File: src/rtl/fifo_pkg.sv
// Shared defaults and elaboration-time helpers for the FIFO family.
package fifo_pkg;

  localparam int unsigned DefDataSize = 8;
  localparam int unsigned DefAddrSize = 4;
  localparam int unsigned DefMemDepth = 16;
  localparam int unsigned DefPtrWidth = DefAddrSize + 1;

  // Ceiling log2, usable in parameter expressions.
  function automatic int unsigned clog2(input int unsigned value);
    int unsigned result;
    result = 0;
    while ((32'd1 << result) < value) begin
      result++;
    end
    return result;
  endfunction

  // Pointers carry one extra wrap bit so full and empty are distinguishable.
  function automatic int unsigned ptr_width(input int unsigned addr_size);
    return addr_size + 1;
  endfunction

endpackage

File: src/rtl/fifo_ram.sv
// FIFO storage: synchronous write, asynchronous read, no reset on contents.
module fifo_ram
  import fifo_pkg::*;
#(
  parameter int unsigned DATASIZE  = DefDataSize,
  parameter int unsigned MEM_DEPTH = DefMemDepth,
  parameter int unsigned ADDRSIZE  = clog2(MEM_DEPTH)
) (
  input  logic                i_clk,
  input  logic                i_wr_en,
  input  logic [ADDRSIZE-1:0] i_wr_addr,
  input  logic [DATASIZE-1:0] i_wr_data,
  input  logic [ADDRSIZE-1:0] i_rd_addr,
  output logic [DATASIZE-1:0] o_rd_data
);

  logic [DATASIZE-1:0] r_mem [MEM_DEPTH];

  // Store the accepted write word.
  always_ff @(posedge i_clk) begin
    if (i_wr_en) begin
      r_mem[i_wr_addr] <= i_wr_data;
    end
  end

  // Async read lets FWFT present the head word without an extra stage.
  assign o_rd_data = r_mem[i_rd_addr];

endmodule

File: src/rtl/fifo_sync_prog.sv
// Single-clock FIFO with programmable thresholds, flush, sticky errors and
// selectable standard / first-word-fall-through read behaviour.
module fifo_sync_prog
  import fifo_pkg::*;
#(
  parameter int unsigned DATASIZE  = DefDataSize,
  parameter int unsigned ADDRSIZE  = DefAddrSize,
  parameter int unsigned MEM_DEPTH = DefMemDepth,
  parameter int unsigned FWFT      = 0
) (
  input  logic                  i_clk,
  input  logic                  i_rst_n,
  input  logic                  i_wr_en,
  input  logic [DATASIZE-1:0]   i_wr_data,
  input  logic                  i_rd_en,
  output logic [DATASIZE-1:0]   o_rd_data,
  output logic                  o_rd_valid,
  input  logic                  i_flush,
  input  logic [ADDRSIZE:0]     i_afull_thresh,
  input  logic [ADDRSIZE:0]     i_aempty_thresh,
  input  logic                  i_clr_err,
  output logic                  o_full,
  output logic                  o_empty,
  output logic                  o_almost_full,
  output logic                  o_almost_empty,
  output logic [ADDRSIZE:0]     o_count,
  output logic                  o_overflow,
  output logic                  o_underflow
);

  localparam int unsigned PtrW = ptr_width(ADDRSIZE);

  logic [PtrW-1:0]     r_wr_ptr;
  logic [PtrW-1:0]     r_rd_ptr;
  logic                r_overflow;
  logic                r_underflow;
  logic                w_full;
  logic                w_empty;
  logic [PtrW-1:0]     w_count;
  logic                w_wr_acc;
  logic                w_rd_acc;
  logic                w_wr_err;
  logic                w_rd_err;
  logic [DATASIZE-1:0] w_ram_rdata;

  // Status decode from the registered pointers, plus acceptance qualification.
  always_comb begin
    w_empty  = (r_wr_ptr == r_rd_ptr);
    w_full   = (r_wr_ptr[PtrW-1] != r_rd_ptr[PtrW-1]) &&
               (r_wr_ptr[PtrW-2:0] == r_rd_ptr[PtrW-2:0]);
    w_count  = r_wr_ptr - r_rd_ptr;
    // Flush swallows same-cycle requests, including their error side effects.
    w_wr_acc = i_wr_en && !w_full && !i_flush;
    w_rd_acc = i_rd_en && !w_empty && !i_flush;
    w_wr_err = i_wr_en && w_full && !i_flush;
    w_rd_err = i_rd_en && w_empty && !i_flush;
  end

  // Pointer registers; flush returns both to zero.
  always_ff @(posedge i_clk or negedge i_rst_n) begin
    if (!i_rst_n) begin
      r_wr_ptr <= '0;
      r_rd_ptr <= '0;
    end else if (i_flush) begin
      r_wr_ptr <= '0;
      r_rd_ptr <= '0;
    end else begin
      if (w_wr_acc) r_wr_ptr <= r_wr_ptr + PtrW'(1);
      if (w_rd_acc) r_rd_ptr <= r_rd_ptr + PtrW'(1);
    end
  end

  // Sticky error flags; a new error beats a same-cycle clear.
  always_ff @(posedge i_clk or negedge i_rst_n) begin
    if (!i_rst_n) begin
      r_overflow  <= 1'b0;
      r_underflow <= 1'b0;
    end else begin
      if (w_wr_err)       r_overflow  <= 1'b1;
      else if (i_clr_err) r_overflow  <= 1'b0;
      if (w_rd_err)       r_underflow <= 1'b1;
      else if (i_clr_err) r_underflow <= 1'b0;
    end
  end

  fifo_ram #(
    .DATASIZE  (DATASIZE),
    .MEM_DEPTH (MEM_DEPTH),
    .ADDRSIZE  (ADDRSIZE)
  ) u_ram (
    .i_clk     (i_clk),
    .i_wr_en   (w_wr_acc),
    .i_wr_addr (r_wr_ptr[PtrW-2:0]),
    .i_wr_data (i_wr_data),
    .i_rd_addr (r_rd_ptr[PtrW-2:0]),
    .o_rd_data (w_ram_rdata)
  );

  if (FWFT == 0) begin : g_std
    logic [DATASIZE-1:0] r_rd_data;
    logic                r_rd_valid;

    // Registered read: capture the head on an accepted pop, valid for one cycle.
    always_ff @(posedge i_clk or negedge i_rst_n) begin
      if (!i_rst_n) begin
        r_rd_data  <= '0;
        r_rd_valid <= 1'b0;
      end else begin
        r_rd_valid <= w_rd_acc;
        if (w_rd_acc) r_rd_data <= w_ram_rdata;
      end
    end

    assign o_rd_data  = r_rd_data;
    assign o_rd_valid = r_rd_valid;
  end else begin : g_fwft
    // Head word shown directly; masked to zero while empty so reset reads 0.
    assign o_rd_data  = w_empty ? '0 : w_ram_rdata;
    assign o_rd_valid = !w_empty;
  end

  assign o_full         = w_full;
  assign o_empty        = w_empty;
  assign o_count        = w_count;
  assign o_almost_full  = (w_count >= i_afull_thresh);
  assign o_almost_empty = (w_count <= i_aempty_thresh);
  assign o_overflow     = r_overflow;
  assign o_underflow    = r_underflow;

endmodule

File: config.mk
export PLATFORM = ihp-sg13g2
export DESIGN_NAME = fifo_sync_prog
export DESIGN_NICKNAME = d
export VERILOG_FILES = /design/src/rtl/fifo_pkg.sv /design/src/rtl/fifo_ram.sv /design/src/rtl/fifo_sync_prog.sv
export SDC_FILE = /design/constraint.sdc
export NUM_CORES = 1
export LEC_CHECK = 0
export ABC_AREA = 1
export BUFFER_PORTS_ARGS = -buffer_cell sg13g2_buf_2
export CORE_MARGIN = 25
export CORE_UTILIZATION = 45
export CTS_CLUSTER_DIAMETER = 30
export DETAILED_ROUTE_END_ITERATION = 8
export PLACE_DENSITY_LB_ADDON = 0.05
export SLEW_MARGIN = 25
export SYNTH_ARGS = -nofsm -noshare
export SYNTH_HDL_FRONTEND = slang
export SYNTH_SLANG_ARGS = --single-unit
File: constraint.sdc
create_clock -name i_clk -period 1.8 [get_ports i_clk]
set_clock_uncertainty 0.05 [all_clocks]
set_input_delay 0.36 -clock i_clk [delete_from_list [all_inputs] [get_ports i_clk]]
set_output_delay 0.36 -clock i_clk [all_outputs]
set_load 0.1 [all_outputs]
File: ihp-sg13g2_excerpts/config.mk
# From ihp-sg13g2/config.mk (excerpt)
# The design's config.mk overrides what is set with ?=.
export DONT_USE_CELLS += \
sg13g2_lgcp_1 \
sg13g2_sighold \
sg13g2_slgcp_1 \
sg13g2_dfrbp_2
export IO_PLACER_V ?= Metal2
export IO_PLACER_H ?= Metal3
export CORE_MARGIN ?= 17.5
export PLACE_DENSITY ?= 0.65
export MIN_ROUTING_LAYER    ?= Metal2
export MAX_ROUTING_LAYER    ?= Metal5
File: ihp-sg13g2_excerpts/tech.lef
# From ihp-sg13g2/lef/sg13g2_tech.lef (excerpt)
LAYER Metal1
  TYPE ROUTING ;
  DIRECTION HORIZONTAL ;
  PITCH 0.42 ;
  WIDTH 0.16 ;
END Metal1
LAYER Metal2
  TYPE ROUTING ;
  DIRECTION VERTICAL ;
  PITCH 0.48 ;
  WIDTH 0.20 ;
END Metal2
LAYER Metal3
  TYPE ROUTING ;
  DIRECTION HORIZONTAL ;
  PITCH 0.42 ;
  WIDTH 0.20 ;
END Metal3
LAYER Metal4
  TYPE ROUTING ;
  DIRECTION VERTICAL ;
  PITCH 0.48 ;
  WIDTH 0.20 ;
END Metal4
LAYER Metal5
  TYPE ROUTING ;
  DIRECTION HORIZONTAL ;
  PITCH 0.42 ;
  WIDTH 0.20 ;
END Metal5
# From ihp-sg13g2/lef/sg13g2_stdcell.lef (excerpt)
SITE CoreSite
  CLASS CORE ;
  SIZE 0.48 BY 3.78 ;
END CoreSite
File: ihp-sg13g2_excerpts/setRC.tcl
# From ihp-sg13g2/setRC.tcl (excerpt)
# Resistance in kohm and capacitance in pF, per um of wire. Final timing uses extracted values instead.
set_layer_rc -layer Metal2 -resistance 2.53519E-03 -capacitance 1.69121E-04
set_layer_rc -layer Metal3 -resistance 1.54329E-03 -capacitance 1.82832E-04
set_layer_rc -layer Metal4 -resistance 6.31424E-04 -capacitance 1.66454E-04
set_layer_rc -layer Metal5 -resistance 6.84051E-04 -capacitance 8.57431E-05
set_wire_rc -signal -resistance 2.07259E-03 -capacitance 1.73072E-04
set_wire_rc -clock -resistance 2.48603E-03 -capacitance 1.44812E-04
File: ihp-sg13g2_excerpts/cells.lib
/* Excerpt of the cell library that the flow read, with its values unchanged. Cells: for some kinds
   of gate, the type with the most instances after synthesis of run 1. It also covers part of the
   worst setup path after synthesis of run 1. Some of that path's arcs have their delay table, in
   full. Everything else is left out. */
/* ihp-sg13g2/lib/sg13g2_stdcell_typ_1p20V_25C.lib */
library (sg13g2_stdcell_typ_1p20V_25C) {
  delay_model : table_lookup;
  capacitive_load_unit (1,pf);
  leakage_power_unit : "1pW";
  time_unit : "1ns";
  voltage_unit : "1V";
  input_threshold_pct_fall : 50;
  input_threshold_pct_rise : 50;
  nom_temperature : 25;
  nom_voltage : 1.2;
  output_threshold_pct_fall : 50;
  output_threshold_pct_rise : 50;
  slew_lower_threshold_pct_fall : 20;
  slew_lower_threshold_pct_rise : 20;
  slew_upper_threshold_pct_fall : 80;
  slew_upper_threshold_pct_rise : 80;
  operating_conditions (sg13g2_stdcell_typ_1p20V_25C) {
    process : 1;
    temperature : 25;
    voltage : 1.2;
  }
  lu_table_template (TIMING_DELAY_7x7ds1) {
    variable_1 : input_net_transition;
    variable_2 : total_output_net_capacitance;
  }
  cell (sg13g2_buf_8) {
    area : 23.5872;
    pin (X) {
      direction : "output";
      function : "A";
      timing () {
        related_pin : "A";
        timing_sense : positive_unate;
        timing_type : combinational;
        cell_rise (TIMING_DELAY_7x7ds1) {
          index_1 ("0.0186, 0.0966, 0.174, 0.3294, 0.6408, 1.263, 2.5074");
          index_2 ("0.001, 0.1872, 0.312, 0.5184, 0.864, 1.44, 2.4");
          values ( \
            "0.0558704, 0.128711, 0.172578, 0.244419, 0.365035, 0.565099, 0.898737", \
            "0.0936785, 0.167695, 0.211413, 0.283443, 0.403843, 0.604508, 0.938082", \
            "0.118276, 0.194256, 0.23788, 0.309986, 0.430223, 0.630608, 0.964049", \
            "0.153844, 0.234287, 0.277558, 0.348997, 0.468887, 0.668695, 1.00243", \
            "0.202884, 0.292883, 0.335451, 0.406911, 0.526009, 0.725633, 1.05896", \
            "0.269509, 0.377137, 0.419155, 0.489546, 0.608051, 0.806617, 1.13888", \
            "0.359444, 0.487487, 0.536873, 0.606497, 0.725066, 0.923544, 1.25452" \
          );
        }
      }
    }
    pin (A) {
      direction : "input";
      capacitance : 0.00856578;
    }
  }
  cell (sg13g2_dfrbpq_1) {
    area : 48.9888;
    cell_leakage_power : 510.516;
    pin (Q) {
      direction : "output";
      function : "IQ";
      timing () {
        related_pin : "CLK";
        timing_sense : non_unate;
        timing_type : rising_edge;
        cell_rise (TIMING_DELAY_7x7ds1) {
          index_1 ("0.0186, 0.0966, 0.174, 0.3294, 0.6408, 1.263, 2.5074");
          index_2 ("0.001, 0.0234, 0.039, 0.0648, 0.108, 0.18, 0.3");
          values ( \
            "0.156312, 0.221556, 0.264872, 0.336742, 0.456284, 0.655461, 0.98727", \
            "0.193883, 0.259702, 0.303134, 0.374646, 0.494267, 0.693571, 1.02603", \
            "0.219552, 0.28525, 0.328671, 0.400172, 0.519756, 0.718981, 1.05283", \
            "0.258003, 0.323679, 0.367198, 0.438686, 0.558207, 0.75734, 1.0894", \
            "0.313349, 0.378983, 0.422406, 0.494019, 0.613563, 0.812697, 1.14462", \
            "0.389671, 0.455303, 0.498808, 0.570266, 0.689911, 0.889149, 1.22102", \
            "0.492522, 0.55849, 0.601935, 0.673454, 0.793027, 0.992345, 1.32417" \
          );
        }
      }
    }
    pin (CLK) {
      direction : "input";
      capacitance : 0.00276968;
    }
    pin (D) {
      direction : "input";
      capacitance : 0.00141962;
    }
    pin (RESET_B) {
      direction : "input";
      capacitance : 0.00508666;
    }
    ff (IQ,IQN) {
      clear : "RESET_B'";
      clocked_on : "CLK";
      next_state : "D";
    }
  }
  cell (sg13g2_nand2_1) {
    area : 7.2576;
    cell_leakage_power : 81.2456;
    pin (Y) {
      direction : "output";
      function : "!(A*B)";
    }
    pin (A) {
      direction : "input";
      capacitance : 0.00288593;
    }
    pin (B) {
      direction : "input";
      capacitance : 0.00297812;
    }
  }
  cell (sg13g2_nor3_1) {
    area : 9.072;
    pin (Y) {
      direction : "output";
      function : "!(A+B+C)";
      timing () {
        related_pin : "B";
        timing_sense : negative_unate;
        timing_type : combinational;
        cell_rise (TIMING_DELAY_7x7ds1) {
          index_1 ("0.0186, 0.0966, 0.174, 0.3294, 0.6408, 1.263, 2.5074");
          index_2 ("0.001, 0.0234, 0.039, 0.0648, 0.108, 0.18, 0.3");
          values ( \
            "0.0713288, 0.270165, 0.406929, 0.632144, 1.00944, 1.63824, 2.68612", \
            "0.0964829, 0.298894, 0.436026, 0.66196, 1.03993, 1.66866, 2.71678", \
            "0.112423, 0.325133, 0.462346, 0.688677, 1.06671, 1.69619, 2.74478", \
            "0.133441, 0.375226, 0.51581, 0.743072, 1.12124, 1.75103, 2.80035", \
            "0.161297, 0.45986, 0.614888, 0.851935, 1.23404, 1.86441, 2.91316", \
            "0.203621, 0.587076, 0.772111, 1.03961, 1.44614, 2.08793, 3.13766", \
            "0.268895, 0.768212, 1.00489, 1.33168, 1.80298, 2.50073, 3.58586" \
          );
        }
      }
    }
    pin (A) {
      direction : "input";
      capacitance : 0.00301098;
    }
    pin (B) {
      direction : "input";
      capacitance : 0.00302226;
    }
    pin (C) {
      direction : "input";
      capacitance : 0.00289876;
    }
  }
  cell (sg13g2_o21ai_1) {
    area : 9.072;
    cell_leakage_power : 126.64;
    pin (Y) {
      direction : "output";
      function : "!((A1+A2)*B1)";
    }
    pin (A1) {
      direction : "input";
      capacitance : 0.00337155;
    }
    pin (A2) {
      direction : "input";
      capacitance : 0.0033406;
    }
    pin (B1) {
      direction : "input";
      capacitance : 0.00320963;
    }
  }
}
# --- After elaboration in Yosys (flattened, before gate mapping) ---
# Memories as Yosys holds them, arrays and structs flattened. A register that Yosys moved wholly into a read port is not among the register bits.
# Index checks and enable logic that the tools add are counted.
word_totals:
  n_memories: 1
  mem_bits_rw: 128
  wordCells: 40
  regBits: 13
  in_bits: 24
  out_inout_bits: 20
op_classes:
  eq_ne: 3
  n_reduce_logical: 17
  n_mux: 9
  magnitude_cmp: 2
  addsub: 3
memory_table:
  columns: ["name", "depth", "width", "read_ports", "rd_clocked_by_memory_dff", "write_ports", "line_no", "rtl"]
  rows:
  - ["u_ram.r_mem", 16, 8, 1, 1, 1, "fifo_ram.sv:17", "logic [DATASIZE-1:0] r_mem [MEM_DEPTH];"]
ops:
  columns: ["cell", "count"]
  rows:
  - ["5-bit two-way mux", 4]
  - ["5-bit by 1-bit adder with 5-bit output, second input constant", 2]
  - ["1-bit logical AND", 9]
  - ["2-bit nonzero test", 4]
  - ["5-bit equality test", 1]
  - ["5-bit >= comparator", 1]
  - ["5-bit less-or-equal comparator", 1]
  - ["1-bit two-way mux", 5]
  - ["5-bit subtractor", 1]
  - ["4-bit equality test", 1]
  - ["1-bit zero test", 4]
  - ["1-bit != test", 1]

# --- Depth between registers and ports, before layout ---
# Gate-level depths: netlist of run 1.
depth:
  word_depth: 7
  depth_mapped: 13
  depth_no_buf: 12

# --- Modules after synthesis ---
# Synthesis of run 1 repeated with hierarchy kept, for this count alone.
hier_totals:
  hier_cells: 958
  area_unflattened_um2: 14181.4
modules_own_cells:
  columns: ["module", "cells_per_inst", "area_each_um2", "seq_area_each_um2", "instances"]
  rows:
  - ["fifo_ram", 782, 11773.6, 6270.6, 1]
  - ["fifo_sync_prog", 176, 2407.7, 1028.8, 1]

# --- Worst setup path after synthesis of run 1 ---
# Ideal clock, no wire load.
synth_timing:
  path_type: "register to register"
  start: "reg r_rd_ptr[3]"
  end: "reg r_rd_ptr[1]"
  path_buffers: 2
  path_stages_with_launch: 10
  slack_ns: -0.402
  arrival_time_ns: 2.031
  setup_time_ns: 0.121
  cell_sequence: "dfrbpq_1 buf_8 xnor2_1 nand2_2 nor3_1 nor3_1 inv_2 buf_2 o21ai_1 nor2_1"
synth_between:
  elab_chain_len: 5
synth_rtl:
  columns: ["item", "line_no", "rtl"]
  rows:
  - ["start, declared", "fifo_sync_prog.sv:34", "logic [PtrW-1:0] r_rd_ptr;"]
  - ["start signal, assigned", "fifo_sync_prog.sv:69", "if (w_rd_acc) r_rd_ptr <= r_rd_ptr + PtrW'(1);"]
  - ["5-bit equality test", "fifo_sync_prog.sv:48", "w_empty = (r_wr_ptr == r_rd_ptr);"]
  - ["via o_empty", "fifo_sync_prog.sv:23", "output logic o_empty,"]
  - ["1-bit zero test", "fifo_sync_prog.sv:54", "w_rd_acc = i_rd_en && !w_empty && !i_flush;"]
  - ["1-bit logical AND (2 in series)", "fifo_sync_prog.sv:54", null]
  - ["2-bit nonzero test (no source line)", null, null]
# The timed path passes the listed nets, and every way through them passes these cells.
# A chain may end at the register's enable or synchronous reset.

# --- Final worst setup path of run 1 ---
layout_timing:
  start: "reg r_rd_ptr[1]"
  end: "out o_almost_full"
layout_between:
  elab_chain_len: 2
layout_rtl:
  columns: ["item", "line_no", "rtl"]
  rows:
  - ["5-bit subtractor", "fifo_sync_prog.sv:51", "w_count = r_wr_ptr - r_rd_ptr;"]
  - ["5-bit >= comparator", "fifo_sync_prog.sv:125", "assign o_almost_full = (w_count >= i_afull_thresh);"]
  - ["end, declared", "fifo_sync_prog.sv:24", "output logic o_almost_full,"]
# Every way passes these cells.

# --- Cells and area after synthesis of run 1, for the excerpt's cell types ---
synth_cells_by_type:
  columns: ["cell_type", "count", "area_um2"]
  rows:
  - ["nand2_1", 190, 1378.9]
  - ["dfrbpq_1", 149, 7299.3]
  - ["o21ai_1", 143, 1297.3]
  - ["buf_8", 10, 235.9]
  - ["nor3_1", 8, 72.6]
  - ["other types (22)", 347, 3163.8]
  - ["all cells", 847, 13447.8]

# --- Worst setup path after synthesis of run 1, arc by arc ---
# Ideal clock, no wire load.
synth_launch:
  path_type: "register to register"
  launch_clk_at_ns: 0.0000
synth_path_arcs:
  columns: ["cell_type", "pins", "edge_in_out", "in_slew_ns", "output_load_pF", "arc_delay_ns", "out_arrival_ns"]
  rows:
  - ["dfrbpq_1", "CLK -> Q", "rise -> rise", 0.0000, 0.0087, 0.1698, 0.1698]
  - ["buf_8", "A -> X", "rise -> rise", 0.0467, 0.0258, 0.0793, 0.2490]
  - ["xnor2_1", "A -> Y", "rise -> rise", 0.0276, 0.0148, 0.1393, 0.3883]
  - ["nand2_2", "A -> Y", "rise -> fall", 0.1512, 0.0120, 0.0900, 0.4784]
  - ["nor3_1", "B -> Y", "fall -> rise", 0.0689, 0.1059, 1.0106, 1.4890]
  - ["nor3_1", "C -> Y", "rise -> fall", 1.3175, 0.0082, 0.2007, 1.6897]
  - ["inv_2", "A -> Y", "fall -> rise", 0.2085, 0.0205, 0.0980, 1.7878]
  - ["buf_2", "A -> X", "rise -> rise", 0.0804, 0.0310, 0.1323, 1.9200]
  - ["o21ai_1", "A2 -> Y", "rise -> fall", 0.0746, 0.0028, 0.0645, 1.9845]
  - ["nor2_1", "B -> Y", "fall -> rise", 0.0478, 0.0014, 0.0465, 2.0310]
synth_path_end:
  arrival_time_ns: 2.0310
  t_required_ns: 1.6289
  slack_ns: -0.4022

==> impl_metrics.json, run 1 <==
{
  "drv_fanout": 1,
  "avgViaCountPerCell": 5.49,
  "grt_max_degree": 17,
  "clk_path_buf_depth": 3,
  "grt_pass1_vias": 6505,
  "rr_worst_depth": 9,
  "grt.total_usage": 0.0786,
  "hold_path_class": "in -> reg",
  "relSlewSlack": 0.874,
  "pin_count": 44,
  "die_y_um": 223,
  "worstPathCellList": "buf_1 > nor2_2 > a21oi_2 > nor2_2 > nor2_2 > xnor2_1 > nand2_1 > nand3_1 > nand2_2 > buf_16",
  "critPathMostFrequentCell": "nor2_2",
  "grt_pass1_wl_um": 43900,
  "critical_path_class": "reg -> out",
  "wl_per_cell_um": 25.1,
  "ir_drop_mv": 12.6,
  "nFillCells": 1630,
  "finalCritPeriodShare": 1.02,
  "worstHoldStart": "i_clr_err",
  "worstHoldEndpoint": "o_underflow",
  "die_x_um": 223,
  "final_cell_mix": "nand2_1 (181), o21ai_1 (143), dfrbpq_1 (143)",
  "power_frac_seq": 0.486,
  "tapCellCount": 0,
  "antenna_left": 0,
  "cp.arrival_ns": 1.42,
  "coreArea_um2": 29300,
  "final.setup.worst_slack_ns": -0.0305,
  "fin_crit_ns": 1.83,
  "synth_largest_area_cell": "dfrbpq_1",
  "switching_power_mw": 2.28,
  "dr.pass1.iters": 4,
  "fmax_mhz": 546,
  "violations": "fanout limit, setup timing",
  "numCtsBuffers": 49,
  "clk_latency_ns": 0.37,
  "r2r_end": "r_rd_ptr[4]",
  "cell_internal_pwr_mw": 7.98,
  "start_util": 0.459,
  "nets": 1159,
  "overflow": 0,
  "drive_above_1_share": 0.142,
  "yosysWarnings": 1,
  "cts_tree": "built",
  "hold_path_depth": 2,
  "post-place-ws_ns": 0.150,
  "finalWirelength_um": 28700,
  "synth_simple_gate_area_share": 0.243,
  "status": "complete, but fails checks",
  "cp-end-kind": "output pin",
  "diodes": 0,
  "p_leak_nw": 871,
  "hold_viol_final": 0,
  "synthMuxAreaShare": 0,
  "r2r_slack_ns": 0.15,
  "critical_path.max_fanout": 5,
  "r2r-start": "r_rd_ptr[0]",
  "drv_cap": 0,
  "root_buffer": "buf_8",
  "drtIter0Drc": 320,
  "htreeDepth": 5,
  "synthesis.instances": 847,
  "p_total_mw": 10.3,
  "post-route-drc-count": 0,
  "finalSetupTns_ns": -0.0582,
  "yosysUniqueCellTypes": 27,
  "rows": 45,
  "cts.clk_slew.worst_paths_ns": 0.03,
  "critPathSlowestCell": "dfrbpq_2",
  "synth_compound_area_frac": 0.136,
  "drv_slew": 0,
  "ys_seq_elements": 149,
  "synth.avg_cell_area_um2": 15.9,
  "final_common_cell": "nand2_1",
  "switching_share": 0.222,
  "power_frac_clock": 0.373,
  "cp.required_ns": 1.39,
  "pwr-share-comb": 0.141,
  "die_area_um2": 49700,
  "p_per_area_nw_per_um2": 606,
  "finalSetupViolations": 2,
  "synth_comb_area_leader": "simple AND/OR/NAND/NOR gates",
  "holdWs_ns": 0.0975,
  "start_kind": "flip-flop",
  "cts_sinks": 149,
  "port_buffers": 43,
  "dpl_cell_area_um2": 15100,
  "postLayoutCellArea_um2": 16900,
  "vias": 6286,
  "globalplace.congestion": 0.509,
  "syn_to_final_growth_pct": 25.9,
  "tightest_slew_ns": 0.316,
  "max_stage_delay_ns": 0.22,
  "rsz0062_at_grt": "true",
  "dp_hpwl_um": 21800,
  "synth_xor_area_frac": 0.00971,
  "seq_area_frac_synth": 0.543,
  "netlist_area_um2": 13400,
  "hold_buffers": 0,
  "yosys-top-cells-area": "dfrbpq_1 (54%), nand2_1 (10%), o21ai_1 (9.6%), nand3_1 (5.5%), nand2b_1 (4.2%)",
  "antenna_found_initial": 0,
  "yosysTopAreaCellShare": 0.543
}
[cell type report]
| class | instances | area [µm²] | share of cell area |
|---|---|---|---|
| flip-flops and latches | 149 | 7310 | 0.432 |
| multi-input cells | 600 | 5290 | 0.313 |
| repair buffers | 166 | 1580 | 0.0932 |
| clock buffers | 49 | 1500 | 0.0889 |
| tie cells | 128 | 929 | 0.0549 |
| inverters | 41 | 254 | 0.0150 |
| clock inverters | 11 | 59.9 | 0.00354 |
[worst max-delay path by stage]
stage               slack [ns]  cells past startpoint             end   startpoint
floorplan                -0.20                     11   o_almost_full  r_rd_ptr[0]
global placement          0.13                      9    o_rd_data[1]  r_rd_ptr[0]
detailed placement        0.15                     12  o_almost_empty  r_wr_ptr[0]
CTS                      -0.03                     10   o_almost_full  r_rd_ptr[1]
global route             -0.19                     10   o_almost_full  r_rd_ptr[1]
finish                   -0.03                     10   o_almost_full  r_rd_ptr[1]
[cells by family (layout without fill, tap and decap cells)]
kind of cell,Yosys count,in the layout
AO/OA/AOI/OAI,196,196
XOR/XNOR,9,9
buffers and inverters,97,267
flip-flops,149,149
other,1,128
AND/OR/NAND/NOR,395,395
[cell usage after synthesis]
library cell    n
nand3b_1        1
xor2_1          3
and2_1          5
o21ai_1       143
nor2b_1         5
nand2_2        18
nand3_1        81
dfrbpq_1      149
buf_2           3
nor2_1         16
buf_4          15
nor2_2          7
buf_1          28
xnor2_1         6
buf_8          10
a22oi_1        14
a221oi_1        4
nand2b_1       62
a21o_1          2
nand2_1       190
inv_1          40
tiehi           1
a21oi_1        33
inv_2           1
and3_1          1
nor3_1          8
nor3_2          1
[power groups by stage]
stage / clock network, mW / registers, mW / logic (mW)
final: 3.83 / 4.99 / 1.44
after global routing: 4.03 / 5.00 / 1.57
after CTS: 3.86 / 4.98 / 1.41
after detailed placement: 0 / 5.02 / 1.39
after global placement: 0 / 5.02 / 1.38
after floorplan: 0 / 5.28 / 0.701
[worst max-delay path, delay by kind of cell, from the launching register on]
| kind | cells | cell delay (ns) |
|---|---|---|
| DFF | 1 | 0.22 |
| AOI/OAI and AO/OA | 1 | 0.10 |
| buffers and inverters | 2 | 0.19 |
| xor gates and xnor gates | 1 | 0.14 |
| and+or+nand+nor | 6 | 0.37 |
[state kept, by name, summed over array words and instances, names as in the netlist]
name and flops:
u_ram.r_mem 128, o_rd_valid 1, o_rd_data 8, o_underflow 1, r_rd_ptr 5, o_overflow 1, r_wr_ptr 5
[stage by stage]
step	utilization	instances
6_report	0.578	1144
2_1_floorplan	-	974
5_1_grt	0.578	1144
3_3_place_gp	0.514	1066
3_5_place_dp	0.514	1066
4_1_cts	0.573	1139
[layer usage]
metal,vias up,GRT usage,wire (µm)
Metal2,2820,0.186,14800
Metal3,78,0.133,13400
Metal1,3388,-,-
Metal5,-,0,0
Metal4,0,0.00116,547
[what timing repair did]
item / CTS / global route
pin swaps: 11 / 4
resized for setup: 30 / 14
endpoints found under the setup margin: 6 / 6
setup buffers: 13 / 6
Power figures use the tool's default switching activity.
==> run 2: changes to the inputs <==
Settings changed: SYNTH_HIERARCHICAL set to 1.
==> impl_metrics.json, run 2 <==
{
  "critPathSlowestCell": "dfrbpq_2",
  "cell_internal_pwr_mw": 8.19,
  "rsz0062_at_grt": "true",
  "start_kind": "flip-flop",
  "yosysUniqueCellTypes": 26,
  "violations": "fanout limit, setup timing",
  "final_cells": 1249,
  "syn_to_final_growth_pct": 24.2,
  "p_leak_nw": 912,
  "yosys-top-cells-area": "dfrbpq_1 (51%), nand2_1 (12%), o21ai_1 (8.8%), nand3_1 (6.4%), nand2b_1 (3.5%)",
  "power_frac_seq": 0.498,
  "rows": 46,
  "fin_crit_ns": 1.86,
  "antenna_left": 0,
  "synthesis.instances": 958,
  "switching_share": 0.215,
  "htreeDepth": 5,
  "port_buffers": 43,
  "postLayoutCellArea_um2": 17600,
  "cp.required_ns": 1.39,
  "tapCellCount": 0,
  "start_util": 0.462,
  "cts.clk_slew.worst_paths_ns": 0.03,
  "drv_fanout": 1,
  "pin_count": 44,
  "yosys.cell_count.top_type": "nand2_1",
  "max_stage_delay_ns": 0.23,
  "p_per_area_nw_per_um2": 593,
  "numCtsBuffers": 49,
  "clk_latency_ns": 0.37,
  "cp_num_buf_inv": 3,
  "dpl_cell_area_um2": 15700,
  "hold_viol_final": 0,
  "cts_sinks": 149,
  "die_x_um": 228,
  "grt_max_degree": 17,
  "globalplace.congestion": 0.515,
  "yosysWarnings": 4,
  "fmax_mhz": 538,
  "finalSetupTns_ns": -0.114,
  "top_register": "u_ram/r_mem",
  "critical_path.max_fanout": 8,
  "nets": 1264,
  "synth.avg_cell_area_um2": 14.8,
  "clk_path_buf_depth": 3,
  "drv_cap": 0,
  "dp_hpwl_um": 21700,
  "largest_register_ffs": 128,
  "hold_path_class": "in -> reg",
  "dp_cells": 1169,
  "ys_top_cells_by_count": "nand2_1 (240), dfrbpq_1 (149), o21ai_1 (137)",
  "ys_seq_elements": 149,
  "final_cell_mix": "nand2_1 (229), dfrbpq_1 (142), o21ai_1 (137)",
  "power_frac_clock": 0.367,
  "cp-end-kind": "output pin",
  "cp.arrival_ns": 1.45,
  "pwr-share-comb": 0.135,
  "synth-main-ff-cell": "dfrbpq_1",
  "final.setup.worst_slack_ns": -0.0571,
  "root_buffer": "buf_8",
  "critical_path_class": "reg -> out",
  "seq_area_frac_synth": 0.515,
  "coreArea_um2": 30700,
  "antenna_found_initial": 0,
  "synth_largest_area_cell": "dfrbpq_1",
  "drv_slew": 0,
  "finalCritPeriodShare": 1.03,
  "finalSetupViolations": 2,
  "drive_above_1_share": 0.153,
  "tightest_slew_ns": 0.273,
  "relSlewSlack": 0.891,
  "avgViaCountPerCell": 5.40,
  "yosysTopAreaCellShare": 0.515,
  "grt.total_usage": 0.0756,
  "overflow": 0,
  "diodes": 0,
  "post-route-drc-count": 0,
  "wl_per_cell_um": 23.2,
  "dr.pass1.iters": 5,
  "critPathTopFamily": "simple AND/OR/NAND/NOR gates",
  "netlist_area_um2": 14200,
  "grt_pass1_wl_um": 44600,
  "cts_tree": "built",
  "worstPathCellList": "xnor2_1 > buf_2 > inv_1 > nand2_2 > nand2_2 > nand2b_1 > nand2_1 > nand2_1 > a21oi_2 > buf_16",
  "status": "complete, but fails checks",
  "finalWirelength_um": 29000,
  "switching_power_mw": 2.24,
  "die_y_um": 228,
  "drtIter0Drc": 278,
  "ir_drop_mv": 12.1,
  "final_common_cell": "nand2_1",
  "vias": 6743,
  "die_area_um2": 51800,
  "grt_pass1_vias": 6936
}
## run 2: power groups by stage
stage          sequential (mW)  clock (mW)  combinational [mW]
2_1_floorplan             5.50           0               0.730
3_3_place_gp              5.23           0                1.34
3_5_place_dp              5.23           0                1.35
4_1_cts                   5.20        3.87                1.37
5_1_grt                   5.23        4.03                1.54
6_report                  5.20        3.83                1.41
## run 2: per-stage QoR
| stage | worst slack, ns | hold WS, ns | total power [mW] | util |
|---|---|---|---|---|
| 2_1_floorplan | -0.0266 | 0.215 | 6.23 | - |
| 3_3_place_gp | 0.134 | 0.225 | 6.57 | 0.511 |
| 3_5_place_dp | 0.0423 | 0.229 | 6.58 | 0.511 |
| 4_1_cts | -0.121 | 0.0697 | 10.4 | 0.566 |
| 5_1_grt | -0.180 | 0.0610 | 10.8 | 0.573 |
| 6_report | -0.0571 | 0.0926 | 10.4 | 0.573 |
## run 2: what timing repair did
item,CTS,global route
hold buffers,0,0
setup buffers,9,11
resized for setup,10,24
endpoints found under the setup margin,5,109
pin swaps,6,13
## run 2: routing by layer
metal / GRT usage / routed length (µm) / up-vias
Metal1: - / - / 3641
Metal4: 0.00263 / 505 / 0
Metal3: 0.132 / 13700 / 86
Metal5: 0 / 0 / -
Metal2: 0.172 / 14900 / 3016
## run 2: cell families (layout without fill, tap and decap cells)
logic type,Yosys count,after routing,share of synthesized area
buffers and inverters,143,307,0.0803
other,1,128,0.000512
AO/OA/AOI/OAI,170,170,0.110
flip-flops,149,149,0.515
XOR/XNOR,8,8,0.00819
AND/OR/NAND/NOR,479,479,0.276
multiplexers,8,8,0.0102
## run 2: path summary, 6_finish.rpt
kind | startpoint | endpoint | slack [ns] | depth (start not counted)
worst min register to register | u_ram/r_mem[7][3] | u_ram/r_mem[7][3] | 0.23 | 2
worst max-delay path | r_rd_ptr[2] | o_almost_full | -0.06 | 10
worst min-delay path | i_clr_err | o_overflow | 0.09 | 2
min in group asynchronous | i_rst_n | o_rd_valid | 0.19 | 1
worst max register to register | r_rd_ptr[0] | o_rd_data[1] | 0.13 | 9
max in group asynchronous | i_rst_n | r_wr_ptr[3] | 1.18 | 2
## run 2: worst register-to-register path, stage delays in order (launching register included)
cell	delay (ns)
dfrbpq_2	0.21
buf_2	0.17
buf_1	0.22
buf_2	0.19
buf_1	0.17
nand2_1	0.09
nand3_1	0.08
nand3_1	0.17
nand2_1	0.09
mux2_1	0.11
## run 2: cell type report
class / count / area (µm²)
fillers: 1732 / 13100
flip-flops and latches: 149 / 7310
multi-input cells: 665 / 5840
clock buffers: 49 / 1500
repair buffers: 156 / 1430
tie cells: 128 / 929
inverters: 91 / 535
clock inverters: 11 / 59.9
==> run 3: changes to the inputs <==
==> constraint.sdc (replaced) <==
create_clock -name i_clk -period 1.8 [get_ports i_clk]
set_clock_uncertainty 0.05 [all_clocks]
set_input_delay 0.18 -clock i_clk [delete_from_list [all_inputs] [get_ports i_clk]]
set_output_delay 0.18 -clock i_clk [all_outputs]
set_load 0.1 [all_outputs]
==> impl_metrics.json, run 3 (synthesized netlist as in run 2, its figures left out) <==
{
  "cp-end-kind": "output pin",
  "status": "complete, but fails checks",
  "clk_path_buf_depth": 3,
  "rows": 46,
  "final.setup.worst_slack_ns": 0.0842,
  "antenna_found_initial": 0,
  "post-route-drc-count": 0,
  "drv_slew": 0,
  "critPathSlowestCell": "dfrbpq_2",
  "wl_per_cell_um": 22.6,
  "die_x_um": 228,
  "power_frac_seq": 0.501,
  "cp.required_ns": 1.57,
  "hold_viol_final": 0,
  "avgViaCountPerCell": 5.37,
  "start_kind": "flip-flop",
  "drv_cap": 0,
  "critPathTopFamily": "buffers and inverters",
  "numCtsBuffers": 49,
  "switching_power_mw": 2.22,
  "final_cell_mix": "nand2_1 (232), dfrbpq_1 (146), o21ai_1 (137)",
  "drtIter0Drc": 314,
  "finalSetupViolations": 0,
  "dr.pass1.iters": 4,
  "clk_latency_ns": 0.37,
  "p_total_mw": 10.4,
  "grt_pass1_vias": 6956,
  "final_common_cell": "nand2_1",
  "worstPathCellList": "buf_8 > inv_2 > nand2_2 > a21oi_2 > buf_1 > nand2_2 > nand2_1 > nand2b_1 > nand2_1 > nand2_2 > a21oi_2 > buf_8",
  "tapCellCount": 0,
  "finalWirelength_um": 28300,
  "p_leak_nw": 910,
  "ir_drop_mv": 17.3,
  "drv_fanout": 1,
  "rsz0062_at_grt": "true",
  "critical_path.max_fanout": 7,
  "use_metal3": 0.129,
  "port_buffers": 43,
  "coreArea_um2": 30700,
  "antenna_left": 0,
  "dp_cells": 1170,
  "p_per_area_nw_per_um2": 589,
  "drive_above_1_share": 0.141,
  "max_stage_delay_ns": 0.19,
  "htreeDepth": 5,
  "wl_metal4_um": 551,
  "use_metal4": 0.00170,
  "cell_internal_pwr_mw": 8.18,
  "start_util": 0.462,
  "dp_hpwl_um": 21600,
  "grt_pass1_wl_um": 44600,
  "tightest_slew_ns": 0.251,
  "switching_share": 0.213,
  "cp_num_buf_inv": 4,
  "cp.arrival_ns": 1.49,
  "finalCritPeriodShare": 0.953,
  "overflow": 0,
  "syn_to_final_growth_pct": 24.4,
  "root_buffer": "buf_8",
  "dpl_cell_area_um2": 15600,
  "cts_tree": "built",
  "largest_register_ffs": 128,
  "wl_metal3_um": 13200,
  "globalplace.congestion": 0.510,
  "vias": 6720,
  "post-place-ws_ns": 0.104,
  "postLayoutCellArea_um2": 17600,
  "drt-metal2-wl_um": 14500,
  "die_area_um2": 51800,
  "fin_crit_ns": 1.72,
  "hold_path_class": "in -> reg",
  "top_register": "u_ram/r_mem",
  "pwr-share-comb": 0.132,
  "critPathMostFrequentCell": "nand2_2",
  "final_cells": 1252,
  "diodes": 0,
  "critical_path_class": "reg -> out",
  "pin_count": 44,
  "cts.clk_slew.worst_paths_ns": 0.03,
  "grt_max_degree": 17,
  "fmax_mhz": 583,
  "nets": 1267,
  "finalSetupTns_ns": 0,
  "grt.busiest_layer": "Metal2",
  "grtUsagemetal2": 0.173,
  "relSlewSlack": 0.900,
  "die_y_um": 228,
  "grt.total_usage": 0.0749,
  "cts_sinks": 149,
  "violations": "fanout limit",
  "power_frac_clock": 0.367
}
run 3: changes by cell type in the layout (fill, tap and decap cells not counted), moves of 2 or more:
cell,delta
dfrbpq_2,-4
nor2_2,+2
buf_16,-2
dlygate4sd3_1,+13
nand2_1,+3
dfrbpq_1,+4
nand2_2,-3
buf_1,-5
buf_2,-4
inv_1,+2
nor2_1,-2
run 3: path summary, 6_finish.rpt:
kind	from	endpoint	slack [ns]	cells after the start
max	r_wr_ptr[1]	o_almost_full	0.08	12
min	i_rd_en	o_rd_valid	0.15	4
max reg2reg	r_rd_ptr[3]	u_ram/r_mem[0][4]	0.22	11
min reg2reg	u_ram/r_mem[2][3]	u_ram/r_mem[2][3]	0.23	2
max in group asynchronous	i_rst_n	o_rd_data[0]	0.92	4
min in group asynchronous	i_rst_n	o_overflow	0.37	2
run 3: power groups by stage:
stage               registers [mW]  clock network, mW  logic, mW
detailed placement            5.24                  0       1.32
CTS                           5.20               3.86       1.36
global route                  5.24               4.02       1.51
finish                        5.20               3.82       1.37
floorplan                     5.50                  0      0.725
global placement              5.24                  0       1.31
run 3: final cells by class:
| cell class | count | area, µm² |
|---|---|---|
| repair buffers | 159 | 1500 |
| flip-flops and latches | 149 | 7300 |
| multi-input cells | 665 | 5820 |
| inverters | 91 | 521 |
| clock inverters | 11 | 59.9 |
| clock buffers | 49 | 1500 |
| fillers | 1728 | 13100 |
| tie cells | 128 | 929 |
run 3: tightest hold or removal path: stages:
cell and delay, ns:
buf_2 0.06, nor2b_1 0.08, nand2_2 0.11, inv_1 0.10
run 3: layer usage:
layer,vias to the layer above,part of all wire
Metal4,2,0.019
Metal2,3000,0.51
Metal5,-,0.00046
Metal1,3647,-
Metal3,71,0.47
run 3: stage by stage:
step            util  hold slack, ns
2_1_floorplan      -           0.189
4_1_cts        0.569           0.129
5_1_grt        0.574           0.157
6_report       0.574           0.155
3_3_place_gp   0.508           0.225
3_5_place_dp   0.508           0.229
run 3: timing repair:
action	4_1_cts	5_1_grt
setup endpoints to repair	4	38
setup buffers	3	6
hold endpoints to repair	22	0
pin swaps	2	6
hold buffers	13	0
resized for setup	15	26
